$ cat config.mk
export PLATFORM = ihp-sg13g2
export DESIGN_NAME = dti_sock_arbiter
export DESIGN_NICKNAME = d
export VERILOG_FILES = /design/src/rtl/dti_sock_pkg.sv /design/src/rtl/dti_sock_arbiter_rr_pick.sv /design/src/rtl/dti_sock_arbiter.sv
export SDC_FILE = /design/constraint.sdc
export NUM_CORES = 1
export LEC_CHECK = 0
export ABC_CLOCK_PERIOD_IN_PS = 1500
export BUFFER_PORTS_ARGS = -buffer_cell sg13g2_buf_2
export CAP_MARGIN = 20
export CORE_ASPECT_RATIO = 1.5
export CORE_UTILIZATION = 40
export CTS_CLUSTER_SIZE = 6
export DETAILED_ROUTE_END_ITERATION = 8
export PLACE_DENSITY = 0.85
export SYNTH_ARGS = -nofsm -noshare
export SYNTH_HDL_FRONTEND = slang
export SYNTH_SLANG_ARGS = --single-unit
$ cat constraint.sdc
create_clock -name clk -period 1.5 [get_ports clk]
set_input_delay 0.225 -clock clk [delete_from_list [all_inputs] [get_ports clk]]
set_output_delay 0.225 -clock clk [all_outputs]
set_load 0.01 [all_outputs]
$ cat src/rtl/dti_sock_pkg.sv
// Shared types and helpers for the DTI socket arbiter.
package dti_sock_pkg;

    function automatic int clog2_min1(input int n);
        return (n <= 2) ? 1 : $clog2(n);
    endfunction

    typedef enum logic {
        IDLE,
        LOCKED
    } arb_state_t;

endpackage

$ cat src/rtl/dti_sock_arbiter_rr_pick.sv
// Round-robin picker: first requester at or after ptr, wrapping.
module rr_pick #(
    parameter int N  = 4,
    parameter int IW = 2
) (
    input  logic [N-1:0]  req,
    input  logic [IW-1:0] ptr,
    output logic [IW-1:0] idx,
    output logic          any
);

    logic [N-1:0] rot;
    int           off;
    int           sum;

    // Rotating the doubled vector puts ptr at bit 0 so a plain
    // lowest-set-bit encoder gives the round-robin winner.
    always_comb begin
        rot = N'({req, req} >> ptr);
        off = 0;
        for (int k = N - 1; k >= 0; k--) begin
            if (rot[k]) off = k;
        end
        sum = off + int'(ptr);
        if (sum >= N) sum = sum - N;
        idx = IW'(sum);
        any = |req;
    end

endmodule

$ cat src/rtl/dti_sock_arbiter.sv
// Packet-locking round-robin arbiter feeding one socket port
// from NUM_CH DTI channels, tagging each word with its channel.
module dti_sock_arbiter
    import dti_sock_pkg::*;
#(
    parameter  int NUM_CH = 4,
    parameter  int W      = 32,
    localparam int CH_W   = clog2_min1(NUM_CH)
) (
    input  logic                clk,
    input  logic                rst,
    input  logic [NUM_CH-1:0]   din_valid,
    output logic [NUM_CH-1:0]   din_ready,
    input  logic [NUM_CH*W-1:0] din_data,
    input  logic [NUM_CH-1:0]   din_eot,
    output logic                dout_valid,
    input  logic                dout_ready,
    output logic [W-1:0]        dout_data,
    output logic [CH_W-1:0]     dout_ch,
    output logic                dout_eot,
    output logic                busy
);

    arb_state_t      state, state_nxt;
    logic [CH_W-1:0] rr_ptr, rr_ptr_nxt;
    logic [CH_W-1:0] lock_ch, lock_ch_nxt;
    logic [CH_W-1:0] pick_idx, cand;
    logic            pick_any, slot_free, xfer, cand_eot;
    logic [W-1:0]    cand_data;

    rr_pick #(
        .N  (NUM_CH),
        .IW (CH_W)
    ) u_pick (
        .req (din_valid),
        .ptr (rr_ptr),
        .idx (pick_idx),
        .any (pick_any)
    );

    assign slot_free = !dout_valid || dout_ready;
    assign cand      = (state == LOCKED) ? lock_ch : pick_idx;
    assign cand_data = din_data[cand*W +: W];
    assign cand_eot  = din_eot[cand];
    assign xfer      = din_valid[cand] && din_ready[cand];
    assign busy      = (state == LOCKED);

    // A locked channel sees ready whenever the slot frees, valid or not.
    always_comb begin
        din_ready = '0;
        if (!rst && slot_free && (state == LOCKED || pick_any))
            din_ready[cand] = 1'b1;
    end

    always_comb begin
        state_nxt   = state;
        rr_ptr_nxt  = rr_ptr;
        lock_ch_nxt = lock_ch;
        if (xfer) begin
            if (cand_eot) begin
                state_nxt  = IDLE;
                rr_ptr_nxt = (cand == CH_W'(NUM_CH - 1)) ? '0 : cand + 1'b1;
            end else begin
                state_nxt   = LOCKED;
                lock_ch_nxt = cand;
            end
        end
    end

    always_ff @(posedge clk or posedge rst) begin
        if (rst) begin
            state   <= IDLE;
            rr_ptr  <= '0;
            lock_ch <= '0;
        end else begin
            state   <= state_nxt;
            rr_ptr  <= rr_ptr_nxt;
            lock_ch <= lock_ch_nxt;
        end
    end

    always_ff @(posedge clk or posedge rst) begin
        if (rst) begin
            dout_valid <= 1'b0;
            dout_data  <= '0;
            dout_ch    <= '0;
            dout_eot   <= 1'b0;
        end else if (xfer) begin
            dout_valid <= 1'b1;
            dout_data  <= cand_data;
            dout_ch    <= cand;
            dout_eot   <= cand_eot;
        end else if (dout_ready) begin
            dout_valid <= 1'b0;
        end
    end

endmodule

## Yosys cells after proc, flatten, opt, wreduce, memory -nomap -nowiden

Index checks and enable logic that the tools add are counted.

- Flip-flop bits (word level): 41
- Input bits: 139
- Word-level logic and storage cells: 48

- $add $sub $neg: 3
- Order comparisons: 3
- Equality and inequality tests: 1
- Shifts and indexed selects: 2
- Muxes and demuxes: 19
- Bitwise gates (word level): 1
- Reduce and logical (&&, ||, !) cells: 12

Operators by type and width:

| operator | number |
|---|---|
| 128-bit by 8-bit variable part select with 32-bit output | 1 |
| 2-bit 2-to-1 mux | 7 |
| 8-bit by 2-bit right shift with 4-bit output | 1 |
| 1-bit 2-to-1 mux | 7 |
| 1-bit binary-select mux with 2-bit select | 3 |
| 1-bit logical AND | 4 |
| 4-bit 2-to-1 mux | 1 |
| 2-bit AND reduction | 2 |
| 4-bit OR reduction | 1 |
| 2-bit by 2-bit adder with 3-bit output | 1 |
| 3-bit greater-or-equal comparator (second input constant) | 1 |
| 2-bit by 3-bit < comparator with 1-bit output (second input constant) | 1 |
| 2-bit by 1-bit adder with 2-bit output (second input constant) | 1 |
| 1-bit demux with 2-bit select | 1 |
| 2-bit == test (second input constant) | 1 |
| 2-bit by 1-bit greater-or-equal comparator with 1-bit output (second input constant) | 1 |
| 1-bit logical NOT | 2 |
| 1-bit logical OR | 2 |
| 2-bit nonzero test | 1 |
| 2-bit by 1-bit subtractor with 2-bit output (second input constant) | 1 |
| 1-bit inverter | 1 |

## Logic depth before layout (Yosys ltp)

Gate-level depths: netlist (run 1).

- Depth after elaboration: 18
- Depth in mapped cells: 10
- Mapped depth without buffers: 7

## Hierarchy

From an unflattened synthesis (run 1), not the netlist that was laid out.

- Cell total of the unflattened synthesis: 191
- Area total of the unflattened synthesis: 4777.2 µm²

Modules (own cells, without submodules):

| module | times used | cells each | area an instance (µm²) | sequential area each (µm²) |
|---|---|---|---|---|
| dti_sock_arbiter | 1 | 172 | 4590.3 | 2008.5 |
| rr_pick | 1 | 19 | 186.8 | 0.0 |

## Worst setup path before layout (run 1)

No wires, ideal clock.

- Path kind: register to register
- From: register rr_ptr[0]
- To: register dout_ch[0]
- Library setup time: 122 ps
- Arrival time: 1341 ps
- Data required time: 1378 ps
- Slack: 37 ps
- Cell stages (with the launch flop): 10
- Period minus slack after synthesis: 1463 ps
- Cell sequence: dfrbpq_1 > nand2b_2 > a21oi_2 > nor4_2 > nand2b_2 > mux2_1 > a22oi_1 > buf_8 > buf_16 > mux2_1

- Longest elaborated chain between the ends: 17

Ends and longest elaborated chain:

| item | RTL line | text |
|---|---|---|
| start: declaration | dti_sock_arbiter.sv:25 | `logic [CH_W-1:0] rr_ptr, rr_ptr_nxt;` |
| start signal: assignment | dti_sock_arbiter.sv:77 | `rr_ptr <= rr_ptr_nxt;` |
| 8-bit by 2-bit right shift with 4-bit output | dti_sock_arbiter_rr_pick.sv:19 | `rot = N'({req, req} >> ptr);` |
| 2-bit 2-to-1 mux (4 in a row) | dti_sock_arbiter_rr_pick.sv:22 | `if (rot[k]) off = k;` |
| 2-bit by 2-bit adder with 3-bit output (*) | dti_sock_arbiter_rr_pick.sv:24 | `sum = off + int'(ptr);` |
| 3-bit greater-or-equal comparator or 2-bit by 1-bit subtractor with 2-bit output (tied branches) | dti_sock_arbiter_rr_pick.sv:25 | `if (sum >= N) sum = sum - N;` |
| 2-bit 2-to-1 mux (*) | dti_sock_arbiter_rr_pick.sv:25 |  |
| 2-bit 2-to-1 mux (*) | dti_sock_arbiter.sv:42 | `assign cand = (state == LOCKED) ? lock_ch : pick_idx;` |
| 2-bit by 3-bit < comparator with 1-bit output (implied by the code) or 2-bit by 1-bit greater-or-equal comparator with 1-bit output (tied branches) | dti_sock_arbiter.sv:52 | `din_ready[cand] = 1'b1;` |
| 1-bit logical AND (implied by the code) | dti_sock_arbiter.sv:52 |  |
| 1-bit 2-to-1 mux (implied by the code) | dti_sock_arbiter.sv:52 |  |
| 1-bit demux with 2-bit select | dti_sock_arbiter.sv:52 |  |
| 4-bit 2-to-1 mux | dti_sock_arbiter.sv:51 | `if (!rst && slot_free && (state == LOCKED \|\| pick_any))` |
| 1-bit binary-select mux with 2-bit select | dti_sock_arbiter.sv:45 | `assign xfer = din_valid[cand] && din_ready[cand];` |
| 1-bit 2-to-1 mux (implied by the code) | dti_sock_arbiter.sv:45 |  |
| 1-bit logical AND | dti_sock_arbiter.sv:45 |  |
| end signal: assignment | dti_sock_arbiter.sv:91 | `dout_ch <= cand;` |
| end: declaration | dti_sock_arbiter.sv:19 | `output logic [CH_W-1:0] dout_ch,` |

Mark *: on every way between the ends. The rest lies on a longest branch, timed or not. The select of a mux whose other input is x is not followed.
A chain may end at the register's enable or synchronous reset.

## Worst setup path after layout (run 1)

- From: register rr_ptr[0]
- To: output din_ready[0]

- Longest elaborated chain between the ends: 14

Ends and longest elaborated chain:

| item | RTL line | text |
|---|---|---|
| 8-bit by 2-bit right shift with 4-bit output | dti_sock_arbiter_rr_pick.sv:19 |  |
| 2-bit 2-to-1 mux (4 in a row) | dti_sock_arbiter_rr_pick.sv:22 |  |
| 2-bit by 2-bit adder with 3-bit output (*) | dti_sock_arbiter_rr_pick.sv:24 |  |
| 3-bit greater-or-equal comparator or 2-bit by 1-bit subtractor with 2-bit output (tied branches) | dti_sock_arbiter_rr_pick.sv:25 |  |
| 2-bit 2-to-1 mux (*) | dti_sock_arbiter_rr_pick.sv:25 |  |
| 2-bit 2-to-1 mux (*) | dti_sock_arbiter.sv:42 |  |
| 2-bit by 3-bit < comparator with 1-bit output (implied by the code) or 2-bit by 1-bit greater-or-equal comparator with 1-bit output (tied branches) | dti_sock_arbiter.sv:52 |  |
| 1-bit logical AND (implied by the code) | dti_sock_arbiter.sv:52 |  |
| 1-bit 2-to-1 mux (implied by the code) | dti_sock_arbiter.sv:52 |  |
| 1-bit demux with 2-bit select (*) | dti_sock_arbiter.sv:52 |  |
| 4-bit 2-to-1 mux (*) | dti_sock_arbiter.sv:51 |  |
| end: declaration | dti_sock_arbiter.sv:13 | `output logic [NUM_CH-1:0] din_ready,` |

Mark *: on every way between the ends. The rest lies on a longest branch, timed or not.

==> results of run 1 <==
==> cell usage after synthesis <==
library cell  count  share of area (%)
and2_1            1               0.18
nand2_2           1               0.22
inv_1             6               0.66
buf_4             1               0.29
a22oi_1           2               0.44
buf_2             1               0.18
or2_1             1               0.18
a21oi_2           3               0.88
nor3_1            2               0.36
mux2_1           41                 15
or4_1             1               0.29
buf_16            3                2.7
dfrbpq_1         41                 40
xnor2_1           1               0.29
mux4_1           33                 25
a21oi_1           4               0.73
nand2b_1          6                1.1
a221oi_1          2               0.58
nand2b_2          2               0.58
nand2_1           8                1.2
nor4_1            1               0.22
buf_8             5                2.4
o21ai_1           3               0.55
nor2b_1           2               0.36
or3_1             1               0.26
nand3_1           2               0.36
nor3_2            1               0.33
nor2_1           12                1.8
buf_1             4               0.58
a21o_1            5                1.3
nor4_2            1               0.44
==> logic make-up after synthesis <==
kind of cell | after synthesis
buffers and inverters | 20
DFF | 41
xor gates and xnor gates | 1
AOI/OAI and AO/OA | 19
and+or+nand+nor | 42
muxes | 74
==> repair_timing <==
action | CTS | global route
hold buffers | 0 | 0
pin swaps | 7 | 4
endpoints found under the hold margin | 0 | 0
setup endpoints to repair | 40 | 43
setup buffers | 9 | 2
gates resized for setup | 26 | 5
gates cloned | 0 | 0
==> power breakdown <==
part	total [W]	internal [W]	switching [W]
logic	0.00397	0.00260	0.00137
clock network	0.000477	0.000234	0.000243
registers	0.00247	0.00226	0.000212
total	0.00692	0.00509	0.00183
==> flip-flops by register name, summed over array words and instances, names as in the netlist <==
name	flops
busy	1
dout_ch	2
dout_data	32
dout_eot	1
dout_valid	1
lock_ch	2
rr_ptr	2
==> stage by stage <==
stage               instances  worst slack (ns)  util, %
floorplan                 197            0.0371        -
global placement          410            -0.119     57.0
detailed placement        410            -0.158     57.0
CTS                       435           -0.0540     61.0
global route              437            -0.140     61.3
finish                    437           -0.0292     61.3
==> how the worst max path moves through the flow <==
stage,startpoint,endpoint,slack [ns],cells past startpoint
6_report,rr_ptr[0]$_DFFE_PP0P_,din_ready[0],-0.03,9
5_1_grt,rr_ptr[0]$_DFFE_PP0P_,din_ready[0],-0.14,9
4_1_cts,rr_ptr[0]$_DFFE_PP0P_,din_ready[1],-0.05,9
3_5_place_dp,din_valid[0],dout_data[6]$_DFFE_PP0P_,-0.16,11
3_3_place_gp,din_valid[0],dout_data[2]$_DFFE_PP0P_,-0.12,10
2_1_floorplan,rr_ptr[0]$_DFFE_PP0P_,dout_ch[0]$_DFFE_PP0P_,0.04,9
==> cell type report <==
cell class / instances / area [um^2] / share of cell area (%)
clock buffers: 9 / 131 / 1.78
clock inverters: 7 / 38.1 / 0.518
inverters: 6 / 32.7 / 0.444
multi-input cells: 136 / 2670 / 36.3
flip-flops and latches: 41 / 2010 / 27.4
repair buffers: 238 / 2470 / 33.6
==> routing by layer <==
metal / wire length, um / GRT usage [%] / share of wire (%)
Metal3: 5280 / 12.0 / 39
Metal2: 7850 / 23.1 / 58
Metal5: 0 / 0 / 0
Metal4: 388 / 0 / 2.9
==> worst max-delay path, stage by stage (launching register included) <==
cell and delay, ns:
dfrbpq_2 0.21, buf_8 0.08, o21ai_1 0.05, a221oi_1 0.18, nor3_2 0.08, a21o_1 0.15, buf_8 0.09, buf_8 0.07
nor3_2 0.06, buf_2 0.10
==> metrics.md, run 1 <==
| Metric | Value |
|---|---|
| First-pass GRT wire length | 19600 um |
| Most common cell after layout, fill and taps aside | buf_2 |
| Final setup vio count | 35 |
| Die area | 21600 um^2 |
| DP HPWL | around 12000 um |
| Max cap viols | 0 |
| DIE HEIGHT | between 150 and 200 um |
| Root buf cell | buf_4 |
| XOR/XNOR Fraction of Synth Area | 0.292% |
| Most frequent cells in the layout | buf_2 (185), mux2_1 (41), dfrbpq_1 (39), mux4_1 (33), buf_1 (32) |
| Syn nets | 336 |
| Initial antenna violation count | 0 |
| Worst Path Arrival | 1.30 ns |
| Syn. warnings | 1 |
| Sequential area share after synthesis | around two fifths |
| Reg2reg end | dout_data[7]$_DFFE_PP0P_ |
| Reg2reg path depth | 9 |
| Hold Path Cell Cnt | 3 |
| Remaining antenna violation count | 0 |
| Syn-to-layout area delta | 47.9% |
| Tapcells | 0 |
| Grt total ovfl | 0 |
| GPL Wtd Cong | 0.622 |
| Starting Density | 41.4% |
| Failing checks | setup timing |
| Setup WS post-layout | -0.0292 ns |
| # clock sinks | 41 |
| DP Area | 6840 um^2 |
| Synth unique cells | 31 |
| Gr usage total | 8.44% |
| Final non-filler cell area | 7360 um^2 |
| Crit end category | output port |
| CTS tree | built |
| TritonRoute pass-1 iters | 4 |
| Clock latency on the worst-skew pair | 0.22 ns |
| Ant. Diodes | 0 |
| Largest net degree at the start of global routing | 9 |
| Port Buffers | roughly 180 |
| Vias in the first global route | 2655 |
| Reg clk slew, reported paths | 0.04 ns |
| Vias/cell | 5.63 |
| Core area | about 12000 um^2 |
| Maximum clock frequency | between 600 and 700 MHz |
| Startpoint Class | flip-flop |
| Lkg Pwr | 354 nW |
| Pins over their fanout limit | 0 |
| Hold Path End | dout_valid$_DFFE_PP0P_ |
| # fillers | roughly 610 |
| Post-synthesis simple-gate area fraction | 7.81% |
| # H-tree levels | 3 |
| Reg2reg start | rr_ptr[0]$_DFFE_PP0P_ |
| # IOs | 180 |
| Die X | roughly 130 um |
| Main combinational cell family by area after synthesis | multiplexers |
| Class of the worst hold path | primary input to flip-flop |
| Setup TNS | -0.458 ns |
| Tmin final | 1.53 ns |
| R2r setup slk | -0.03 ns |
| Post-Synthesis Cells | 197 |
| DRC | 0 |
| Syn Std Cell Area | slightly below 5000 um^2 |
| WL final | 13500 um |
| Hold Slack | 0.200 ns |
| CP Max Fanout | 4 |
| CTS Buffer Depth | 2 |
| Clk_skew | approximately 0.0035 ns |
| DR WL/cell | slightly above 30 um |
| Vias | 2459 |
| Row count | 35 |
| Worst slew pin tran | about 0.24 ns |
| Yosys reg bits | 41 |
| Mux contribution to synthesized area | about two fifths |
| Fin crit share | 102% |
| Power density cells | 941 nW/um^2 |
| Unrepaired setup endpoints after global routing | true |
| Critical Path RT | 1.27 ns |
| Num CTS Buffers | 9 |
| Min-delay src | dout_ready |
| Slew Viols, Final | 0 |
| Layout cell share with drive strength beyond 1 | 53.1% |
| Compound-Gate Fraction of Synth Area | roughly 4.4% |
| Relative slew slack | 90.6% |
| Nets | 571 |
| Final Hold Viols | 0 |
| 1st-iter DRT viols | 125 |
| Final Power | 0.00692 W |
| Worst vdd ir | 13.2 mV |
| Kind of critical path | flip-flop to output port |
| Result of the run | complete, but fails checks |
| Synthesized area per cell | 25.2 um^2 |
No activity file was read; power rests on OpenSTA's default activity.
==> inputs of run 2 (changes only) <==
--- a/config.mk
+++ b/config.mk
@@ -11,4 +11,5 @@
 export CORE_ASPECT_RATIO = 1.5
 export CORE_UTILIZATION = 40
+export CTS_BUF_LIST = sg13g2_buf_8
 export CTS_CLUSTER_SIZE = 6
 export DETAILED_ROUTE_END_ITERATION = 8
==> constraint.sdc (replaced) <==
create_clock -name clk -period 1.5 [get_ports clk]
set_input_delay 0.225 -clock clk [delete_from_list [all_inputs] [get_ports clk]]
set_output_delay 0.225 -clock clk [all_outputs]
set_load 0.1 [all_outputs]
==> metrics.md, run 2 (synthesis results as in run 1) <==
| Metric | Value |
|---|---|
| 1st-iter DRT viols | 134 (+7.2%) |
| Row count | 35 (unchanged) |
| Die area | 21600 um^2 (unchanged) |
| Vias/cell | 5.60 (-0.44%) |
| Die X | 126 um (unchanged) |
| Starting Density | 41.4% (unchanged) |
| Largest net degree at the start of global routing | 9 (unchanged) |
| DRC | 0 (unchanged) |
| Startpoint Class | flip-flop |
| Initial antenna violation count | 0 (unchanged) |
| Vias | 2549 (+3.7%) |
| Root buf cell | buf_8 |
| DP Area | 7110 um^2 (+3.9%) |
| Port Buffers | 179 (unchanged) |
| CTS tree | built |
| Ant. Diodes | 0 (unchanged) |
| Crit end category | flip-flop |
| Vias in the first global route | 2731 (+2.9%) |
| Most common cell after layout, fill and taps aside | buf_2 |
| DP HPWL | 11700 um (+0.29%) |
| Pins over their fanout limit | 0 (unchanged) |
| Clock latency on the worst-skew pair | 0.17 ns (-0.05 ns) |
| Tapcells | 0 (unchanged) |
| Largest register FFs | 32 (unchanged) |
| Final setup vio count | 35 (unchanged) |
| DIE HEIGHT | 172 um (unchanged) |
| GPL Wtd Cong | 0.623 (+0.18%) |
| WL final | 13800 um (+2.4%) |
| Worst Path Arrival | 1.61 ns (+0.31 ns) |
| Unrepaired setup endpoints after global routing | true |
| Num CTS Buffers | 9 (unchanged) |
| Lkg Pwr | 345 nW (-2.4%) |
| Core occupancy in the finished layout | 64.2% (+2.9 points) |
| Clk_skew | 0.00374 ns (+0.000221 ns) |
| Kind of critical path | flip-flop to flip-flop |
| Max cap viols | 0 (unchanged) |
| Tmin final | 1.56 ns (+0.0323 ns) |
| Layout cell share with drive strength beyond 1 | 52.3% (-0.78 points) |
| Gr usage total | 8.76% (+0.32 points) |
| Worst slew pin tran | 0.231 ns (-0.00622 ns) |
| Reg clk slew, reported paths | 0.03 ns (about the same) |
| Power density cells | 1180 nW/um^2 (+25%) |
| CTS Buffer Depth | 2 (unchanged) |
| CP cell instances | nand2b_1 > a21oi_2 > nor4_2 > nand2b_2 > mux2_1 > a22oi_1 > buf_2 > buf_8 > mux2_1 |
| Final Hold Viols | 0 (unchanged) |
| Critical Path RT | 1.55 ns (+0.28 ns) |
| Failing checks | setup timing |
| # IOs | 180 (unchanged) |
| Nets | 589 (+3.2%) |
| Placed cell count | 423 (+3.2%) |
| Fin crit share | 104% (+2.2 points) |
| # fillers | 571 (-5.8%) |
| Pre-CTS setup slack | -0.183 ns (-0.0250 ns) |
| CP Max Fanout | 8 (+4) |
| Slowest-stage cell, CP | dfrbpq_2 |
| Critical Path Most Common Cell | mux2_1 |
| Syn-to-layout area delta | 54.9% |
| Maximum clock frequency | 640 MHz (-2.1%) |
| Final Power | 0.00910 W (+31%) |
| Grt total ovfl | 0 (unchanged) |
| Top reg by flops | dout_data |
| # H-tree levels | 3 (unchanged) |
| DR WL/cell | 30.4 um (-1.7%) |
| # clock sinks | 41 (unchanged) |
| Result of the run | complete, but fails checks |
| Core area | 12000 um^2 (unchanged) |
| Slew Viols, Final | 0 (unchanged) |
| Non-filler cells, final | 455 (+4.1%) |
| Setup WS post-layout | -0.0615 ns (-0.0323 ns) |
| Final non-filler cell area | 7710 um^2 (+4.8%) |
| Class of the worst hold path | primary input to flip-flop |
| Worst vdd ir | 6.54 mV (-50%) |
| TritonRoute pass-1 iters | 4 (unchanged) |
| Most frequent cells in the layout | buf_2 (190), buf_1 (45), mux2_1 (41), dfrbpq_1 (37), mux4_1 (33) |
| First-pass GRT wire length | 20300 um (+3.4%) |
| Relative slew slack | 90.8% (+0.25 points) |
| Largest incremental delay on the critical path | 0.20 ns (about the same) |
| Remaining antenna violation count | 0 (unchanged) |
## run 2: cell count changes in the layout (fill, tap and decap cells not counted), moves of 2 or more
cell,before,now
buf_1,32,45
buf_16,4,10
buf_2,185,190
buf_4,11,1
buf_8,15,19
dfrbpq_1,39,37
dfrbpq_2,2,4
## run 2: critical path: cells and delay by family, from the launching register on
kind / cells / cell delay (ns)
AOI/OAI and AO/OA: 2 / 0.23
buffers and inverters: 2 / 0.25
and+or+nand+nor: 3 / 0.40
muxes: 2 / 0.35
DFF: 1 / 0.20
## run 2: repair_timing
| action | 4_1_cts | 5_1_grt |
|---|---|---|
| setup endpoints to repair | 39 | 43 |
| resized for setup | 20 | 7 |
| pin swaps | 7 | 5 |
| setup buffers | 14 | 4 |
| hold buffers | 0 | 0 |
## run 2: worst paths after layout
kind	slack (ns)	start	to	depth (start not counted)
worst max-delay path	-0.06	rr_ptr[0]$_DFFE_PP0P_	dout_data[1]$_DFFE_PP0P_	9
worst min-delay path	0.26	dout_ready	dout_valid$_DFFE_PP0P_	3
min in group asynchronous	0.41	rst	dout_eot$_DFFE_PP0P_	2
max in group asynchronous	0.77	rst	dout_data[29]$_DFFE_PP0P_	4
worst max register to register	-0.06	rr_ptr[0]$_DFFE_PP0P_	dout_data[1]$_DFFE_PP0P_	9
worst min register to register	0.31	dout_data[3]$_DFFE_PP0P_	dout_data[3]$_DFFE_PP0P_	1
## run 2: area by class of cell
type	count	area [um^2]	share of cell area, %
sequential	41	2020	26.2
timing repair buffer	256	2750	35.7
multi-input combinational	136	2650	34.4
clock inverter	7	38.1	0.494
inverter	6	32.7	0.424
clock buffer	9	212	2.75
## run 2: report_power, final
group          internal, W  switching (W)  total, W
Combinational      0.00279        0.00308   0.00587
Clock             0.000454       0.000290  0.000745
Sequential         0.00227       0.000214   0.00248
## run 2: per-layer routing
| layer | track usage, % | up-vias | wire length (um) |
|---|---|---|---|
| Metal5 | 0 | - | 23 |
| Metal4 | 0 | 2 | 332 |
| Metal3 | 12.0 | 70 | 5170 |
| Metal2 | 24.7 | 1137 | 8310 |
| Metal1 | - | 1340 | - |
## run 2: through the flow
step                      hold WS [ns]  TNS, ns
final                            0.261    -1.18
after floorplan                  0.302   -0.170
after global placement           0.303    -3.76
after detailed placement         0.311    -5.01
after CTS                        0.249    -1.05
after global routing             0.246    -5.59
